## config.mk

```make
export PLATFORM = ihp-sg13g2
export DESIGN_NAME = react_stats_flat
export DESIGN_NICKNAME = d
export VERILOG_FILES = /design/src/rtl/react_stats_if.sv /design/src/rtl/react_stats.sv /design/src/flat_wrapper.sv
export SDC_FILE = /design/constraint.sdc
export NUM_CORES = 1
export LEC_CHECK = 0
export BUFFER_PORTS_ARGS = -buffer_cell sg13g2_buf_2
export CORE_UTILIZATION = 45
export DETAILED_ROUTE_END_ITERATION = 6
export PLACE_DENSITY = 0.69
export RECOVER_POWER = 100
export SLEW_MARGIN = 10
export SYNTH_ARGS = -nofsm -noshare
export SYNTH_HDL_FRONTEND = slang
export SYNTH_SLANG_ARGS = --single-unit
```

## constraint.sdc

```tcl
create_clock -name clk -period 2.5 [get_ports clk]
set_input_delay 0.375 -clock clk [delete_from_list [all_inputs] [get_ports clk]]
set_output_delay 0.375 -clock clk [all_outputs]
set_load 0.01 [all_outputs]
```

## src/rtl/react_stats_if.sv

```systemverilog
`default_nettype none
// ============================================================================
// Module   : react_stats_if
// Function : Controller-side inputs and per-player statistics outputs of
//            react_stats, bundled for the reaction-time game datapath.
// Revision : 1.0
// ============================================================================
interface react_stats_if #(
    parameter int TW = 10
);
    logic [2:0]    machine_state;
    logic          cur_player;
    logic [TW-1:0] react_time;
    logic [2:0]    test_turn_A;
    logic [2:0]    test_turn_B;
    logic [TW-1:0] avr_react_time_A;
    logic [TW-1:0] avr_react_time_B;
    logic          avr_valid_A;
    logic          avr_valid_B;
    logic [TW-1:0] last_time;

    modport master (
        output machine_state, cur_player, react_time,
        input  test_turn_A, test_turn_B, avr_react_time_A, avr_react_time_B,
               avr_valid_A, avr_valid_B, last_time
    );

    modport slave (
        input  machine_state, cur_player, react_time,
        output test_turn_A, test_turn_B, avr_react_time_A, avr_react_time_B,
               avr_valid_A, avr_valid_B, last_time
    );
endinterface
`default_nettype wire

```

## src/rtl/react_stats.sv

```systemverilog
`default_nettype none
// ============================================================================
// Module   : react_stats
// Function : Per-player reaction-time accumulation, trial counting and
//            rounded eight-sample average, driven by controller state entries.
// Revision : 1.0
// ============================================================================
module react_stats #(
    parameter int TURNS_LOG2 = 3,
    parameter int TW         = 10
) (
    input wire           clk,
    input wire           rst,
    react_stats_if.slave bus
);
    localparam int SW = TW + TURNS_LOG2;

    localparam logic [2:0]            c_IDLE      = 3'd0;
    localparam logic [2:0]            c_STORAGE   = 3'd4;
    localparam logic [2:0]            c_AVERAGE   = 3'd6;
    localparam logic [TURNS_LOG2-1:0] c_LAST_TURN = '1;
    localparam logic [SW-1:0]         c_HALF      = SW'(2 ** (TURNS_LOG2 - 1));

    // Index 1 holds player A, index 0 player B, matching cur_player.
    logic [2:0]            r_prev_state;
    logic                  r_armed;
    logic [SW-1:0]         r_sum   [2];
    logic [TURNS_LOG2-1:0] r_turn  [2];
    logic [TW-1:0]         r_avr   [2];
    logic [1:0]            r_valid;
    logic [TW-1:0]         r_last;

    logic                  w_entry_idle;
    logic                  w_entry_store;
    logic                  w_entry_avg;
    logic                  w_p;
    logic [SW-1:0]         w_sum_rnd;
    logic [TW-1:0]         w_avg;

    // r_armed blocks the first cycle after reset so a state already active at
    // release is absorbed into r_prev_state instead of firing as an entry.
    assign w_entry_idle  = r_armed && (bus.machine_state == c_IDLE)    && (r_prev_state != c_IDLE);
    assign w_entry_store = r_armed && (bus.machine_state == c_STORAGE) && (r_prev_state != c_STORAGE);
    assign w_entry_avg   = r_armed && (bus.machine_state == c_AVERAGE) && (r_prev_state != c_AVERAGE);
    assign w_p           = bus.cur_player;
    assign w_sum_rnd     = r_sum[w_p] + c_HALF;
    assign w_avg         = w_sum_rnd[SW-1:TURNS_LOG2];

    always_ff @(posedge clk or posedge rst) begin
        if (rst) begin
            r_prev_state <= c_IDLE;
            r_armed      <= 1'b0;
            r_valid      <= '0;
            r_last       <= '0;
            for (int i = 0; i < 2; i++) begin
                r_sum[i]  <= '0;
                r_turn[i] <= '0;
                r_avr[i]  <= '0;
            end
        end else begin
            r_prev_state <= bus.machine_state;
            r_armed      <= 1'b1;
            if (w_entry_idle) begin
                r_valid <= '0;
                r_last  <= '0;
                for (int i = 0; i < 2; i++) begin
                    r_sum[i]  <= '0;
                    r_turn[i] <= '0;
                    r_avr[i]  <= '0;
                end
            end else if (w_entry_store && !r_valid[w_p]) begin
                r_sum[w_p] <= r_sum[w_p] + SW'(bus.react_time);
                r_last     <= bus.react_time;
            end else if (w_entry_avg && !r_valid[w_p]) begin
                if (r_turn[w_p] == c_LAST_TURN) begin
                    r_avr[w_p]   <= w_avg;
                    r_valid[w_p] <= 1'b1;
                end else begin
                    r_turn[w_p] <= r_turn[w_p] + 1'b1;
                end
            end
        end
    end

    assign bus.test_turn_A      = 3'(r_turn[1]);
    assign bus.test_turn_B      = 3'(r_turn[0]);
    assign bus.avr_react_time_A = r_avr[1];
    assign bus.avr_react_time_B = r_avr[0];
    assign bus.avr_valid_A      = r_valid[1];
    assign bus.avr_valid_B      = r_valid[0];
    assign bus.last_time        = r_last;
endmodule
`default_nettype wire
```

## src/flat_wrapper.sv

```systemverilog
// flat-port wrapper written by rule: the top's interface ports become plain ports
module react_stats_flat 
#(
    parameter int TURNS_LOG2 = 3,
    parameter int TW         = 10
)
  (clk, rst, bus_machine_state, bus_cur_player, bus_react_time, bus_test_turn_A, bus_test_turn_B, bus_avr_react_time_A, bus_avr_react_time_B, bus_avr_valid_A, bus_avr_valid_B, bus_last_time);
  react_stats_if #(.TW(TW)) bus_i ();
  input wire clk;
  input wire rst;
  input wire logic [$bits(bus_i.machine_state)-1:0] bus_machine_state;
  input wire logic [$bits(bus_i.cur_player)-1:0] bus_cur_player;
  input wire logic [$bits(bus_i.react_time)-1:0] bus_react_time;
  output wire logic [$bits(bus_i.test_turn_A)-1:0] bus_test_turn_A;
  output wire logic [$bits(bus_i.test_turn_B)-1:0] bus_test_turn_B;
  output wire logic [$bits(bus_i.avr_react_time_A)-1:0] bus_avr_react_time_A;
  output wire logic [$bits(bus_i.avr_react_time_B)-1:0] bus_avr_react_time_B;
  output wire logic [$bits(bus_i.avr_valid_A)-1:0] bus_avr_valid_A;
  output wire logic [$bits(bus_i.avr_valid_B)-1:0] bus_avr_valid_B;
  output wire logic [$bits(bus_i.last_time)-1:0] bus_last_time;
  assign bus_i.machine_state = bus_machine_state;
  assign bus_i.cur_player = bus_cur_player;
  assign bus_i.react_time = bus_react_time;
  assign bus_test_turn_A = bus_i.test_turn_A;
  assign bus_test_turn_B = bus_i.test_turn_B;
  assign bus_avr_react_time_A = bus_i.avr_react_time_A;
  assign bus_avr_react_time_B = bus_i.avr_react_time_B;
  assign bus_avr_valid_A = bus_i.avr_valid_A;
  assign bus_avr_valid_B = bus_i.avr_valid_B;
  assign bus_last_time = bus_i.last_time;
  react_stats #(.TURNS_LOG2(TURNS_LOG2), .TW(TW)) u_core (.clk(clk), .rst(rst), .bus(bus_i));
endmodule
```

## ihp-sg13g2_excerpts/config.mk

```make
# Excerpt of ihp-sg13g2/config.mk
# A value set with ?= is a default, which the design's own settings replace.
export DONT_USE_CELLS += \
sg13g2_lgcp_1 \
sg13g2_sighold \
sg13g2_slgcp_1 \
sg13g2_dfrbp_2
export CORE_MARGIN ?= 17.5
export PLACE_DENSITY ?= 0.65
export MIN_ROUTING_LAYER    ?= Metal2
export MAX_ROUTING_LAYER    ?= Metal5
```

## ihp-sg13g2_excerpts/tech.lef

```lef
# Excerpt of ihp-sg13g2/lef/sg13g2_tech.lef
LAYER Metal1
  TYPE ROUTING ;
  DIRECTION HORIZONTAL ;
  PITCH 0.42 ;
  WIDTH 0.16 ;
END Metal1
LAYER Metal2
  TYPE ROUTING ;
  DIRECTION VERTICAL ;
  PITCH 0.48 ;
  WIDTH 0.20 ;
END Metal2
LAYER Metal3
  TYPE ROUTING ;
  DIRECTION HORIZONTAL ;
  PITCH 0.42 ;
  WIDTH 0.20 ;
END Metal3
LAYER Metal4
  TYPE ROUTING ;
  DIRECTION VERTICAL ;
  PITCH 0.48 ;
  WIDTH 0.20 ;
END Metal4
LAYER Metal5
  TYPE ROUTING ;
  DIRECTION HORIZONTAL ;
  PITCH 0.42 ;
  WIDTH 0.20 ;
END Metal5
# Excerpt of ihp-sg13g2/lef/sg13g2_stdcell.lef
SITE CoreSite
  CLASS CORE ;
  SIZE 0.48 BY 3.78 ;
END CoreSite
```

## ihp-sg13g2_excerpts/setRC.tcl

```tcl
# Excerpt of ihp-sg13g2/setRC.tcl
# Resistance in kohm and capacitance in pF, per um of wire. Final timing uses extracted values instead.
set_layer_rc -layer Metal2 -resistance 2.53519E-03 -capacitance 1.69121E-04
set_layer_rc -layer Metal3 -resistance 1.54329E-03 -capacitance 1.82832E-04
set_layer_rc -layer Metal4 -resistance 6.31424E-04 -capacitance 1.66454E-04
set_layer_rc -layer Metal5 -resistance 6.84051E-04 -capacitance 8.57431E-05
set_wire_rc -signal -resistance 2.07259E-03 -capacitance 1.73072E-04
set_wire_rc -clock -resistance 2.48603E-03 -capacitance 1.44812E-04
```

## ihp-sg13g2_excerpts/cells.lib

```liberty
/* Excerpt of the cell library that the flow read, with its values unchanged. Cells: for some kinds
   of gate, the type with the most instances after synthesis of run 1. It also covers part of the
   worst setup path after synthesis of run 1. Delay tables are given for some arcs of that path, cut
   to the rows and columns near its slews and loads. Of an arc's conditions, only those that set its
   delay on the path are kept. Everything else is left out. */
/* ihp-sg13g2/lib/sg13g2_stdcell_typ_1p20V_25C.lib */
library (sg13g2_stdcell_typ_1p20V_25C) {
  delay_model : table_lookup;
  capacitive_load_unit (1,pf);
  leakage_power_unit : "1pW";
  time_unit : "1ns";
  voltage_unit : "1V";
  nom_temperature : 25;
  nom_voltage : 1.2;
  operating_conditions (sg13g2_stdcell_typ_1p20V_25C) {
    process : 1;
    temperature : 25;
    voltage : 1.2;
  }
  lu_table_template (TIMING_DELAY_7x7ds1) {
    variable_1 : input_net_transition;
    variable_2 : total_output_net_capacitance;
  }
  cell (sg13g2_a221oi_1) {
    area : 14.5152;
    pin (Y) {
      direction : "output";
      function : "!((A1*A2)+(B1*B2)+C1)";
      timing () {
        related_pin : "B2";
        timing_sense : negative_unate;
        timing_type : combinational;
        when : "(A1 * !A2 * B1 * !C1)";
        cell_rise (TIMING_DELAY_7x7ds1) {
          index_1 ("0.0186, 0.0966, 0.174");
          index_2 ("0.001, 0.0234, 0.039");
          values ( \
            "0.107336, 0.3069, 0.444153", \
            "0.136267, 0.33759, 0.475176", \
            "0.157489, 0.364341, 0.502094" \
          );
        }
      }
    }
    pin (A1) {
      direction : "input";
      capacitance : 0.00296655;
    }
    pin (A2) {
      direction : "input";
      capacitance : 0.00300247;
    }
    pin (B1) {
      direction : "input";
      capacitance : 0.00292453;
    }
    pin (B2) {
      direction : "input";
      capacitance : 0.00302059;
    }
    pin (C1) {
      direction : "input";
      capacitance : 0.0028559;
    }
  }
  cell (sg13g2_buf_16) {
    area : 45.36;
    pin (X) {
      direction : "output";
      function : "A";
      timing () {
        related_pin : "A";
        timing_sense : positive_unate;
        timing_type : combinational;
        cell_rise (TIMING_DELAY_7x7ds1) {
          index_1 ("0.0186, 0.0966");
          index_2 ("0.001, 0.3744");
          values ( \
            "0.0559696, 0.129942", \
            "0.09361, 0.168776" \
          );
        }
      }
    }
    pin (A) {
      direction : "input";
      capacitance : 0.0170499;
    }
  }
  cell (sg13g2_dfrbpq_1) {
    area : 48.9888;
    cell_leakage_power : 510.516;
    pin (Q) {
      direction : "output";
      function : "IQ";
    }
    pin (CLK) {
      direction : "input";
      capacitance : 0.00276968;
    }
    pin (D) {
      direction : "input";
      capacitance : 0.00141962;
    }
    pin (RESET_B) {
      direction : "input";
      capacitance : 0.00508666;
    }
    ff (IQ,IQN) {
      clear : "RESET_B'";
      clocked_on : "CLK";
      next_state : "D";
    }
  }
  cell (sg13g2_inv_1) {
    area : 5.4432;
    cell_leakage_power : 63.0032;
    pin (Y) {
      direction : "output";
      function : "!(A)";
    }
    pin (A) {
      direction : "input";
      capacitance : 0.00286745;
    }
  }
  cell (sg13g2_mux2_2) {
    area : 19.9584;
    pin (X) {
      direction : "output";
      function : "(!S*A0)+(S*A1)";
      timing () {
        related_pin : "S";
        timing_sense : negative_unate;
        timing_type : combinational;
        when : "(A0 * !A1)";
        cell_fall (TIMING_DELAY_7x7ds1) {
          index_1 ("0.0186, 0.0966");
          index_2 ("0.001, 0.0468, 0.078");
          values ( \
            "0.15996, 0.238554, 0.27659", \
            "0.193317, 0.272163, 0.310003" \
          );
        }
      }
    }
    pin (A0) {
      direction : "input";
      capacitance : 0.00277208;
    }
    pin (A1) {
      direction : "input";
      capacitance : 0.00287527;
    }
    pin (S) {
      direction : "input";
      capacitance : 0.00504218;
    }
  }
  cell (sg13g2_nand2_1) {
    area : 7.2576;
    cell_leakage_power : 81.2456;
    pin (Y) {
      direction : "output";
      function : "!(A*B)";
    }
    pin (A) {
      direction : "input";
      capacitance : 0.00288593;
    }
    pin (B) {
      direction : "input";
      capacitance : 0.00297812;
    }
  }
  cell (sg13g2_nand3_1) {
    area : 9.072;
    pin (Y) {
      direction : "output";
      function : "!(A*B*C)";
      timing () {
        related_pin : "A";
        timing_sense : negative_unate;
        timing_type : combinational;
        cell_fall (TIMING_DELAY_7x7ds1) {
          index_1 ("0.0186, 0.0966, 0.174");
          index_2 ("0.001, 0.0234, 0.039");
          values ( \
            "0.0439296, 0.180243, 0.273306", \
            "0.0694206, 0.217081, 0.310674", \
            "0.0856332, 0.252329, 0.347774" \
          );
        }
      }
    }
    pin (A) {
      direction : "input";
      capacitance : 0.00287977;
    }
    pin (B) {
      direction : "input";
      capacitance : 0.00300949;
    }
    pin (C) {
      direction : "input";
      capacitance : 0.00297917;
    }
  }
  cell (sg13g2_nor2_1) {
    area : 7.2576;
    cell_leakage_power : 82.9235;
    pin (Y) {
      direction : "output";
      function : "!(A+B)";
    }
    pin (A) {
      direction : "input";
      capacitance : 0.00304068;
    }
    pin (B) {
      direction : "input";
      capacitance : 0.00291906;
    }
  }
  cell (sg13g2_o21ai_1) {
    area : 9.072;
    cell_leakage_power : 126.64;
    pin (Y) {
      direction : "output";
      function : "!((A1+A2)*B1)";
      timing () {
        related_pin : "A2";
        timing_sense : negative_unate;
        timing_type : combinational;
        cell_rise (TIMING_DELAY_7x7ds1) {
          index_1 ("0.0186, 0.0966");
          index_2 ("0.001, 0.0234");
          values ( \
            "0.0584838, 0.216364", \
            "0.0878974, 0.251992" \
          );
        }
      }
    }
    pin (A1) {
      direction : "input";
      capacitance : 0.00337155;
    }
    pin (A2) {
      direction : "input";
      capacitance : 0.0033406;
    }
    pin (B1) {
      direction : "input";
      capacitance : 0.00320963;
    }
  }
  cell (sg13g2_or3_1) {
    area : 12.7008;
    pin (X) {
      direction : "output";
      function : "(A+B+C)";
      timing () {
        related_pin : "A";
        timing_sense : positive_unate;
        timing_type : combinational;
        cell_fall (TIMING_DELAY_7x7ds1) {
          index_1 ("0.0186, 0.0966, 0.174");
          index_2 ("0.001, 0.0234");
          values ( \
            "0.132965, 0.207909", \
            "0.159973, 0.235072", \
            "0.178827, 0.255109" \
          );
        }
      }
    }
    pin (A) {
      direction : "input";
      capacitance : 0.00259423;
    }
    pin (B) {
      direction : "input";
      capacitance : 0.00252763;
    }
    pin (C) {
      direction : "input";
      capacitance : 0.00240308;
    }
  }
}
```

* The excerpt's cells in the synthesized netlist of run 1
** Instances and area
- nand2_1 :: number 69, area 500.8 um^2
- dfrbpq_1 :: number 68, area 3331.2 um^2
- o21ai_1 :: number 60, area 544.3 um^2
- nand3_1 :: number 40, area 362.9 um^2
- nor2_1 :: number 26, area 188.7 um^2
- inv_1 :: number 22, area 119.8 um^2
- mux2_2 :: number 4, area 79.8 um^2
- or3_1 :: number 3, area 38.1 um^2
- buf_16 :: number 2, area 90.7 um^2
- a221oi_1 :: number 1, area 14.5 um^2
- other types (20) :: number 118, area 1333.4 um^2
- total :: number 413, area 6604.2 um^2

* Cell delays on the worst setup path before layout of run 1
OpenSTA, ideal clock, no wires.
** Start of the path
- Path kind :: input -> register
- Arrival at the input port :: 0.3750 ns
** Arc by arc
- buf_16 :: arc A->X, transitions rise->rise, input transition 0.0000 ns, fanout 5, output load 0.0377 pF, arc delay 0.0542 ns, arrival at the output 0.4292 ns
- mux2_2 :: arc S->X, transitions rise->fall, input transition 0.0225 ns, fanout 5, output load 0.0171 pF, arc delay 0.1892 ns, arrival at the output 0.6184 ns
- o21ai_1 :: arc A2->Y, transitions fall->rise, input transition 0.0577 ns, fanout 1, output load 0.0032 pF, arc delay 0.0889 ns, arrival at the output 0.7073 ns
- a22oi_1 :: arc B1->Y, transitions rise->fall, input transition 0.0736 ns, fanout 4, output load 0.0115 pF, arc delay 0.1050 ns, arrival at the output 0.8123 ns
- or3_1 :: arc A->X, transitions fall->fall, input transition 0.0966 ns, fanout 2, output load 0.0089 pF, arc delay 0.1864 ns, arrival at the output 0.9987 ns
- a21oi_2 :: arc A1->Y, transitions fall->rise, input transition 0.0519 ns, fanout 3, output load 0.0116 pF, arc delay 0.0854 ns, arrival at the output 1.0841 ns
- nand3_1 :: arc A->Y, transitions rise->fall, input transition 0.0758 ns, fanout 2, output load 0.0061 pF, arc delay 0.0954 ns, arrival at the output 1.1795 ns
- a221oi_1 :: arc B2->Y, transitions fall->rise, input transition 0.0870 ns, fanout 2, output load 0.0085 pF, arc delay 0.1998 ns, arrival at the output 1.3793 ns
- a21oi_2 :: arc B1->Y, transitions rise->fall, input transition 0.1762 ns, fanout 8, output load 0.0237 pF, arc delay 0.1021 ns, arrival at the output 1.4814 ns
- nand3_1 :: arc A->Y, transitions fall->rise, input transition 0.1102 ns, fanout 1, output load 0.0051 pF, arc delay 0.0673 ns, arrival at the output 1.5487 ns
- mux2_1 :: arc S->X, transitions rise->fall, input transition 0.0524 ns, fanout 1, output load 0.0014 pF, arc delay 0.1543 ns, arrival at the output 1.7030 ns
** End of the path
- Data arrival time :: 1.7030 ns
- Required time :: 2.3783 ns
- Slack :: 0.6753 ns

==> results of run 1 <==
[worst max-delay path: stages]
cell and delay, ps:
buf_1 150, buf_1 180, mux2_1 190, nand2_2 80, o21ai_1 190, or3_1 150
nand3_1 150, a21oi_2 110, o21ai_1 120, a21oi_1 280, nand3_1 150, mux2_1 160
[state kept, by name (all words and copies together), names as in the netlist]
| register | flops |
|---|---|
| u_core.r_prev_state | 3 |
| u_core.bus.avr_react_time_B | 10 |
| u_core.r_armed | 1 |
| u_core.bus.test_turn_B | 3 |
| u_core.r_valid | 2 |
| u_core.bus.last_time | 10 |
| u_core.r_sum | 26 |
| u_core.bus.avr_react_time_A | 10 |
| u_core.bus.test_turn_A | 3 |
[worst paths after layout]
| kind | startpoint | end | slack (ps) |
|---|---|---|---|
| max | bus_cur_player | u_core.r_sum[24]$_DFFE_PP0P_ | 430 |
| min | bus_machine_state[2] | u_core.r_prev_state[2]$_DFF_PP0_ | 150 |
| max reg2reg | u_core.r_sum[2]$_DFFE_PP0P_ | u_core.r_sum[24]$_DFFE_PP0P_ | 610 |
| min reg2reg | u_core.r_sum[4]$_DFFE_PP0P_ | u_core.r_sum[4]$_DFFE_PP0P_ | 290 |
| max in group asynchronous | rst | u_core.r_sum[17]$_DFFE_PP0P_ | 1540 |
| min in group asynchronous | rst | u_core.bus.test_turn_B[1]$_DFFE_PP0P_ | 340 |
[where the power goes]
part           internal, mW  switching [mW]
Clock                 0.496           0.320
Sequential             1.60          0.0444
Combinational         0.124           0.185
Total                  2.22           0.550
[cells by family after synthesis]
family | Yosys count | share of synthesized area, %
compound gates | 88 | 13.21
xor+xnor | 28 | 6.154
buf+inv | 42 | 5.165
flops | 68 | 50.44
mux | 9 | 2.583
other cells | 1 | 0.1099
simple gates | 177 | 22.34
[layout by cell type (no fill, tap or decap)]
cell / Yosys / final
buf_8: 0 / 16
buf_2: 0 / 11
nor3_1: 6 / 6
buf_1: 18 / 78
nand2_2: 1 / 1
tiehi: 1 / 1
or2_1: 1 / 1
or3_1: 3 / 3
nand2b_1: 7 / 7
xor2_1: 12 / 12
a221oi_1: 1 / 1
nand3_1: 40 / 40
a21o_1: 10 / 10
xnor2_1: 16 / 16
a21oi_2: 4 / 3
buf_4: 0 / 1
a22oi_1: 6 / 6
and3_1: 2 / 2
mux2_2: 4 / 3
and2_1: 10 / 10
inv_1: 22 / 34
nor4_1: 1 / 1
nand3b_1: 1 / 1
nor2_1: 26 / 26
and4_1: 2 / 2
mux2_1: 5 / 6
dfrbpq_1: 68 / 68
a21oi_1: 7 / 8
o21ai_1: 60 / 60
nand2_1: 69 / 69
nand4_1: 3 / 3
nor2b_1: 5 / 5
[layer usage]
layer   part of all wire, %  wire (um)
Metal5                    0          0
Metal4                  4.3        550
Metal3                   43       5455
Metal2                   53       6651
[area by class of cell]
class | count | share of cell area, %
Clock buffer | 17 | 5.226
Clock inverter | 12 | 0.8710
Inverter | 22 | 1.597
Multi-Input combinational cell | 302 | 38.91
Sequential cell | 68 | 44.42
Tie cell | 1 | 0.09678
Timing Repair Buffer | 89 | 8.880
==> flow_summary_export.csv, run 1 <==
group,metric,value,unit
run_status,status,"finished with violations",
run_status,failed_checks,"fanout limit",
clock_network,htreeDepth,4,
min_path,hold_class,"primary input to flop",
drt,wl_per_cell,24.77,um
global_routing,grt_max_degree,17,
global_routing,grt.busiest_layer,"Metal2",
global_routing,gr-usage-metal3,11.23,%
worst_setup_path,rr_worst_depth,10,
clock_network,clock-sinks,68,
sta,max_freq,0.4837,GHz
worst_setup_path,critPathCaptureType,"flop",
worst_setup_path,worstPathArrival,2280,ps
sta,rsz0062_at_grt,"no",
run,cap_viol_max_count,0,
drt,drtIter0Drc,190,
synthesis,synth_cell_type_count,30,
sta,final.setup.worst_slack,432.7,ps
synthesis,syn_area,0.006604,mm2
sta,worstMarginPinSlew,332.2,ps
sta,finalCritPeriodShare,82.69,%
min_path,whs_path_depth,1,
place,post-place-ws,302.8,ps
drt,dr_total_vias,3179,
die,start_util,46.78,%
sta,finalSetupViolCount,0,
global_routing,track_usage,7.327,%
sta,fin_crit,2067,ps
synthesis,yosysWarnings,1,
worst_setup_path,path_class,"primary input to flop",
place,placed_cell_area,0.007125,mm2
power,total_power,2.774,mW
synthesis,syn_area_per_cell,15.99,um2
sta,fin_skew,4.650,ps
power,p_leak,445.9,nW
clock_network,cts_buffers,17,
synthesis,yosysSeqAreaShare,50.44,%
place,dp_hpwl,9865,um
worst_setup_path,cp.required,2720,ps
clock_network,cts_setup_buffers,0,
finish,final_area,0.007499,mm2
clock_network,cts_buffer_depth,2,
clock_network,ctsHoldBuffers,0,
finish,fin_util,53.12,%
clock_network,clock_latency,330,ps
sta,drv_fanout,1,
sta,timing.hold.ws,151.9,ps
finish,fin_nets,517,
global_routing,grt_pass1_wl,20090,um
synthesis,synth_cells,413,
synthesis,yosys-top-cells-count,"nand2_1, dfrbpq_1, o21ai_1, nand3_1, nor2_1",
drt,post-route-drc-count,0,
finish,antenna-diode-count,0,
synthesis,yosys.area.top_type,"dfrbpq_1",
worst_setup_path,worstSetupStartpointType,"primary input",
global_routing,grt_pass1_vias,3197,
place,place_inst,482,
sta,slew_viol_final,0,
drt,finalWirelength,12660,um
power,ir_worst_vdd,8.286,mV
synthesis,synth_top_area_share,50.44,%
global_routing,gr-usage-metal2,18.82,%
sta,slew_headroom,86.75,%
synthesis,synth_nets,429,
drt,first_pass_iters,4,
sta,setup_tns,0,ps
global_routing,metal4_usage,0.1124,%
synthesis,synthTopCellsByArea,"dfrbpq_1, o21ai_1, nand2_1, nand3_1, xnor2_1",
place,gp_congestion,0.4766,
die,die_area,0.02438,mm2
place,io_buffers,53,
clock_network,path_clk_slew,30,ps
die,die_h,156.1,um
clock_network,root_buffer,"buf_4",
die,tap-cell-count,0,
drt,viasPerCell,6.221,
clock_network,cts_tree,"done",
clock_network,ctsResizeCount,0,
finish,drive_gt1_share,6.849,%
finish,layout.area.seq,0.003331,mm2
finish,multi_input_comb_area,0.002918,mm2
sta,finalHoldViolCount,0,
worst_setup_path,crit_fanout,8,
die,io_pins,54,
die,die_w,156.1,um
synthesis,synth_ff_type,"dfrbpq_1",
global_routing,grt_overflow_total,0,
synthesis,ys_seq_elements,68,
synthesis,yosysMostFrequentCell,"nand2_1",
die,core_area,0.01412,mm2
power,powerDensity,369.9,mW/mm2
die,fp-row-count,31,
global_routing,antenna_found_initial,0,
finish,stdcell_count,511,
finish,area_growth,13.54,%
finish,nFillCells,822,
drt,ant_nets,0,
Power figures use the tool's default switching activity.
==> run 2: changes to the inputs <==
clock period = 2.03 ns   (was 2.5 ns; I/O delays follow)
==> run 2 against run 1 <==
Net effect: the run still ends with fanout limit unresolved; setup slack worse by 220 ps; utilization up 0.96 points; sequential power up 23%; design area up 1.8%; routed wire length down 0.92%; count of clock-buffer cells in the layout unchanged; global-route usage down 0.082 points; final cell count up 3.1%; sequential cell count unchanged; largest power group unchanged; highest routed layer is now Metal5.
==> flow_summary_export.csv, run 2 (same netlist as run 1, synthesis figures left out) <==
group,metric,value,unit
clock_network,root_buffer,"buf_4",
drt,ant_nets,0,
sta,drv_fanout,1,
finish,fin_nets,533,
worst_setup_path,slowest_stage,"buf_1",
clock_network,cts_setup_buffers,0,
global_routing,antenna_found_initial,0,
place,dp_hpwl,9860,um
global_routing,gr-usage-metal2,17.64,%
clock_network,clock_latency,340,ps
clock_network,cts_buffer_depth,2,
die,die_area,0.02438,mm2
drt,wl_per_cell,23.80,um
global_routing,grt_pass1_vias,3290,
worst_setup_path,critPathCaptureType,"flop",
clock_network,cts_tree,"done",
run_status,status,"finished with violations",
worst_setup_path,worstSetupStartpointType,"primary input",
clock_network,cts_buffers,17,
worst_setup_path,path_cells,"buf_1 -> buf_1 -> o21ai_1 -> or2_1 -> a22oi_1 -> or3_1 -> nand3_1 -> a21oi_1 -> o21ai_1 -> a21oi_2 -> buf_1 -> a21oi_1 -> nand2b_1",
drt,first_pass_iters,4,
global_routing,metal4_usage,0,%
global_routing,grt_overflow_total,0,
run_status,failed_checks,"fanout limit",
die,die_h,156.1,um
place,gp_congestion,0.4662,
sta,finalSetupViolCount,0,
drt,drtIter0Drc,153,
finish,antenna-diode-count,0,
worst_setup_path,cp_num_cells,13,
sta,worstMarginPinSlew,300.4,ps
sta,finalCritPeriodShare,89.36,%
die,io_pins,54,
worst_setup_path,rr_worst_depth,11,
worst_setup_path,r2r-end,"u_core.r_sum[11]$_DFFE_PP0P_",
worst_setup_path,r2r_start,"u_core.r_sum[16]$_DFFE_PP0P_",
sta,slew_headroom,88.02,%
run,cap_viol_max_count,0,
finish,area_growth,15.60,%
finish,largest_reg_flops,26,
worst_setup_path,cpPeakStageDelay,230,ps
die,start_util,46.78,%
drt,viasPerCell,6.032,
worst_setup_path,cp.buffers_inverters,3,
clock_network,clock-sinks,68,
clock_network,path_clk_slew,30,ps
finish,drive_gt1_share,7.211,%
sta,finalHoldViolCount,0,
worst_setup_path,crit_fanout,8,
finish,layout_commonest_cell,"buf_1",
die,tap-cell-count,0,
worst_setup_path,crit_family,"compound AO/OA/AOI/OAI gates",
global_routing,grt_max_degree,17,
global_routing,grt.busiest_layer,"Metal2",
sta,max_freq,0.5513,GHz
global_routing,grt_pass1_wl,20000,um
place,placed_cell_area,0.007279,mm2
sta,fin_skew,8.420,ps
drt,dr_total_vias,3179,
finish,largest_register,"u_core.r_sum",
finish,layout_common_cells,"buf_1, nand2_1, dfrbpq_1, o21ai_1, nand3_1",
sta,rsz0062_at_grt,"no",
worst_setup_path,rrSetupSlack,300,ps
clock_network,ctsHoldBuffers,0,
worst_setup_path,critPathCapture,"u_core.r_sum[25]$_DFFE_PP0P_",
worst_setup_path,worstPathArrival,2040,ps
global_routing,track_usage,7.245,%
power,powerDensity,446.0,mW/mm2
global_routing,gr-usage-metal3,11.94,%
worst_setup_path,startpoint,"bus_cur_player",
die,die_w,156.1,um
power,p_leak,435.5,nW
place,io_buffers,53,
die,fp-row-count,31,
sta,slew_viol_final,0,
worst_setup_path,crit_top_cell,"buf_1",
clock_network,htreeDepth,4,
power,ir_worst_vdd,9.819,mV
worst_setup_path,path_class,"primary input to flop",
sta,fin_crit,1814,ps
die,core_area,0.01412,mm2
sta,setup_tns,0,ps
drt,finalWirelength,12540,um
min_path,hold_class,"primary input to flop",
finish,final_area,0.007635,mm2
drt,post-route-drc-count,0,
worst_setup_path,cp.required,2250,ps
clock_network,ctsResizeCount,0,
run 2: worst min path at each step:
stage	start	end	depth (start not counted)
finish	bus_machine_state[1]	u_core.r_prev_state[1]$_DFF_PP0_	1
global route	bus_machine_state[2]	u_core.r_prev_state[2]$_DFF_PP0_	1
CTS	bus_machine_state[2]	u_core.r_prev_state[2]$_DFF_PP0_	1
detailed placement	u_core.bus.last_time[8]$_DFFE_PP0P_	u_core.bus.last_time[8]$_DFFE_PP0P_	2
global placement	u_core.r_sum[19]$_DFFE_PP0P_	u_core.r_sum[19]$_DFFE_PP0P_	2
floorplan	u_core.r_sum[9]$_DFFE_PP0P_	u_core.r_sum[9]$_DFFE_PP0P_	2
run 2: where the power goes:
group          internal, mW  switching, mW
clock                 0.611          0.376
sequential             1.97         0.0556
combinational         0.159          0.229
total                  2.74          0.660
run 2: area by class of cell:
class	count	area (um2)
Fill cell	835	6483
Clock inverter	12	65.32
Inverter	22	119.8
Multi-Input combinational cell	302	2919
Clock buffer	17	391.9
Sequential cell	68	3331
Timing Repair Buffer	105	800.2
Tie cell	1	7.258
run 2: metal layers:
| layer | part of all wire (%) | wire length [um] | vias to the layer above |
|---|---|---|---|
| Metal4 | 3.1 | 387 | 4 |
| Metal5 | 0.33 | 41 | - |
| Metal1 | - | - | 1665 |
| Metal3 | 45 | 5593 | 71 |
| Metal2 | 52 | 6517 | 1439 |
run 2: metrics by stage:
step | std cells | total power, mW | hold WS (ps) | worst slack (ps) | util (%)
2_1_floorplan | 413 | 2.316 | 265.7 | 275.8 | -
3_3_place_gp | 498 | 2.435 | 277.3 | 61.49 | 51.56
3_5_place_dp | 498 | 2.448 | 278.9 | 4.449 | 51.56
4_1_cts | 527 | 3.438 | 60.86 | 305.6 | 54.80
5_1_grt | 527 | 3.547 | 52.19 | 75.37 | 54.08
6_report | 527 | 3.406 | 85.15 | 216.1 | 54.08
run 2: worst reg2reg max path, stage by stage, from the launching register on:
cell      delay [ps]
dfrbpq_1         190
mux2_2           180
o21ai_1          110
a22oi_1          130
or3_1            200
a21oi_2           90
a21oi_1           90
o21ai_1          200
a21oi_2          150
buf_1            120
a22oi_1           90
o21ai_1           60
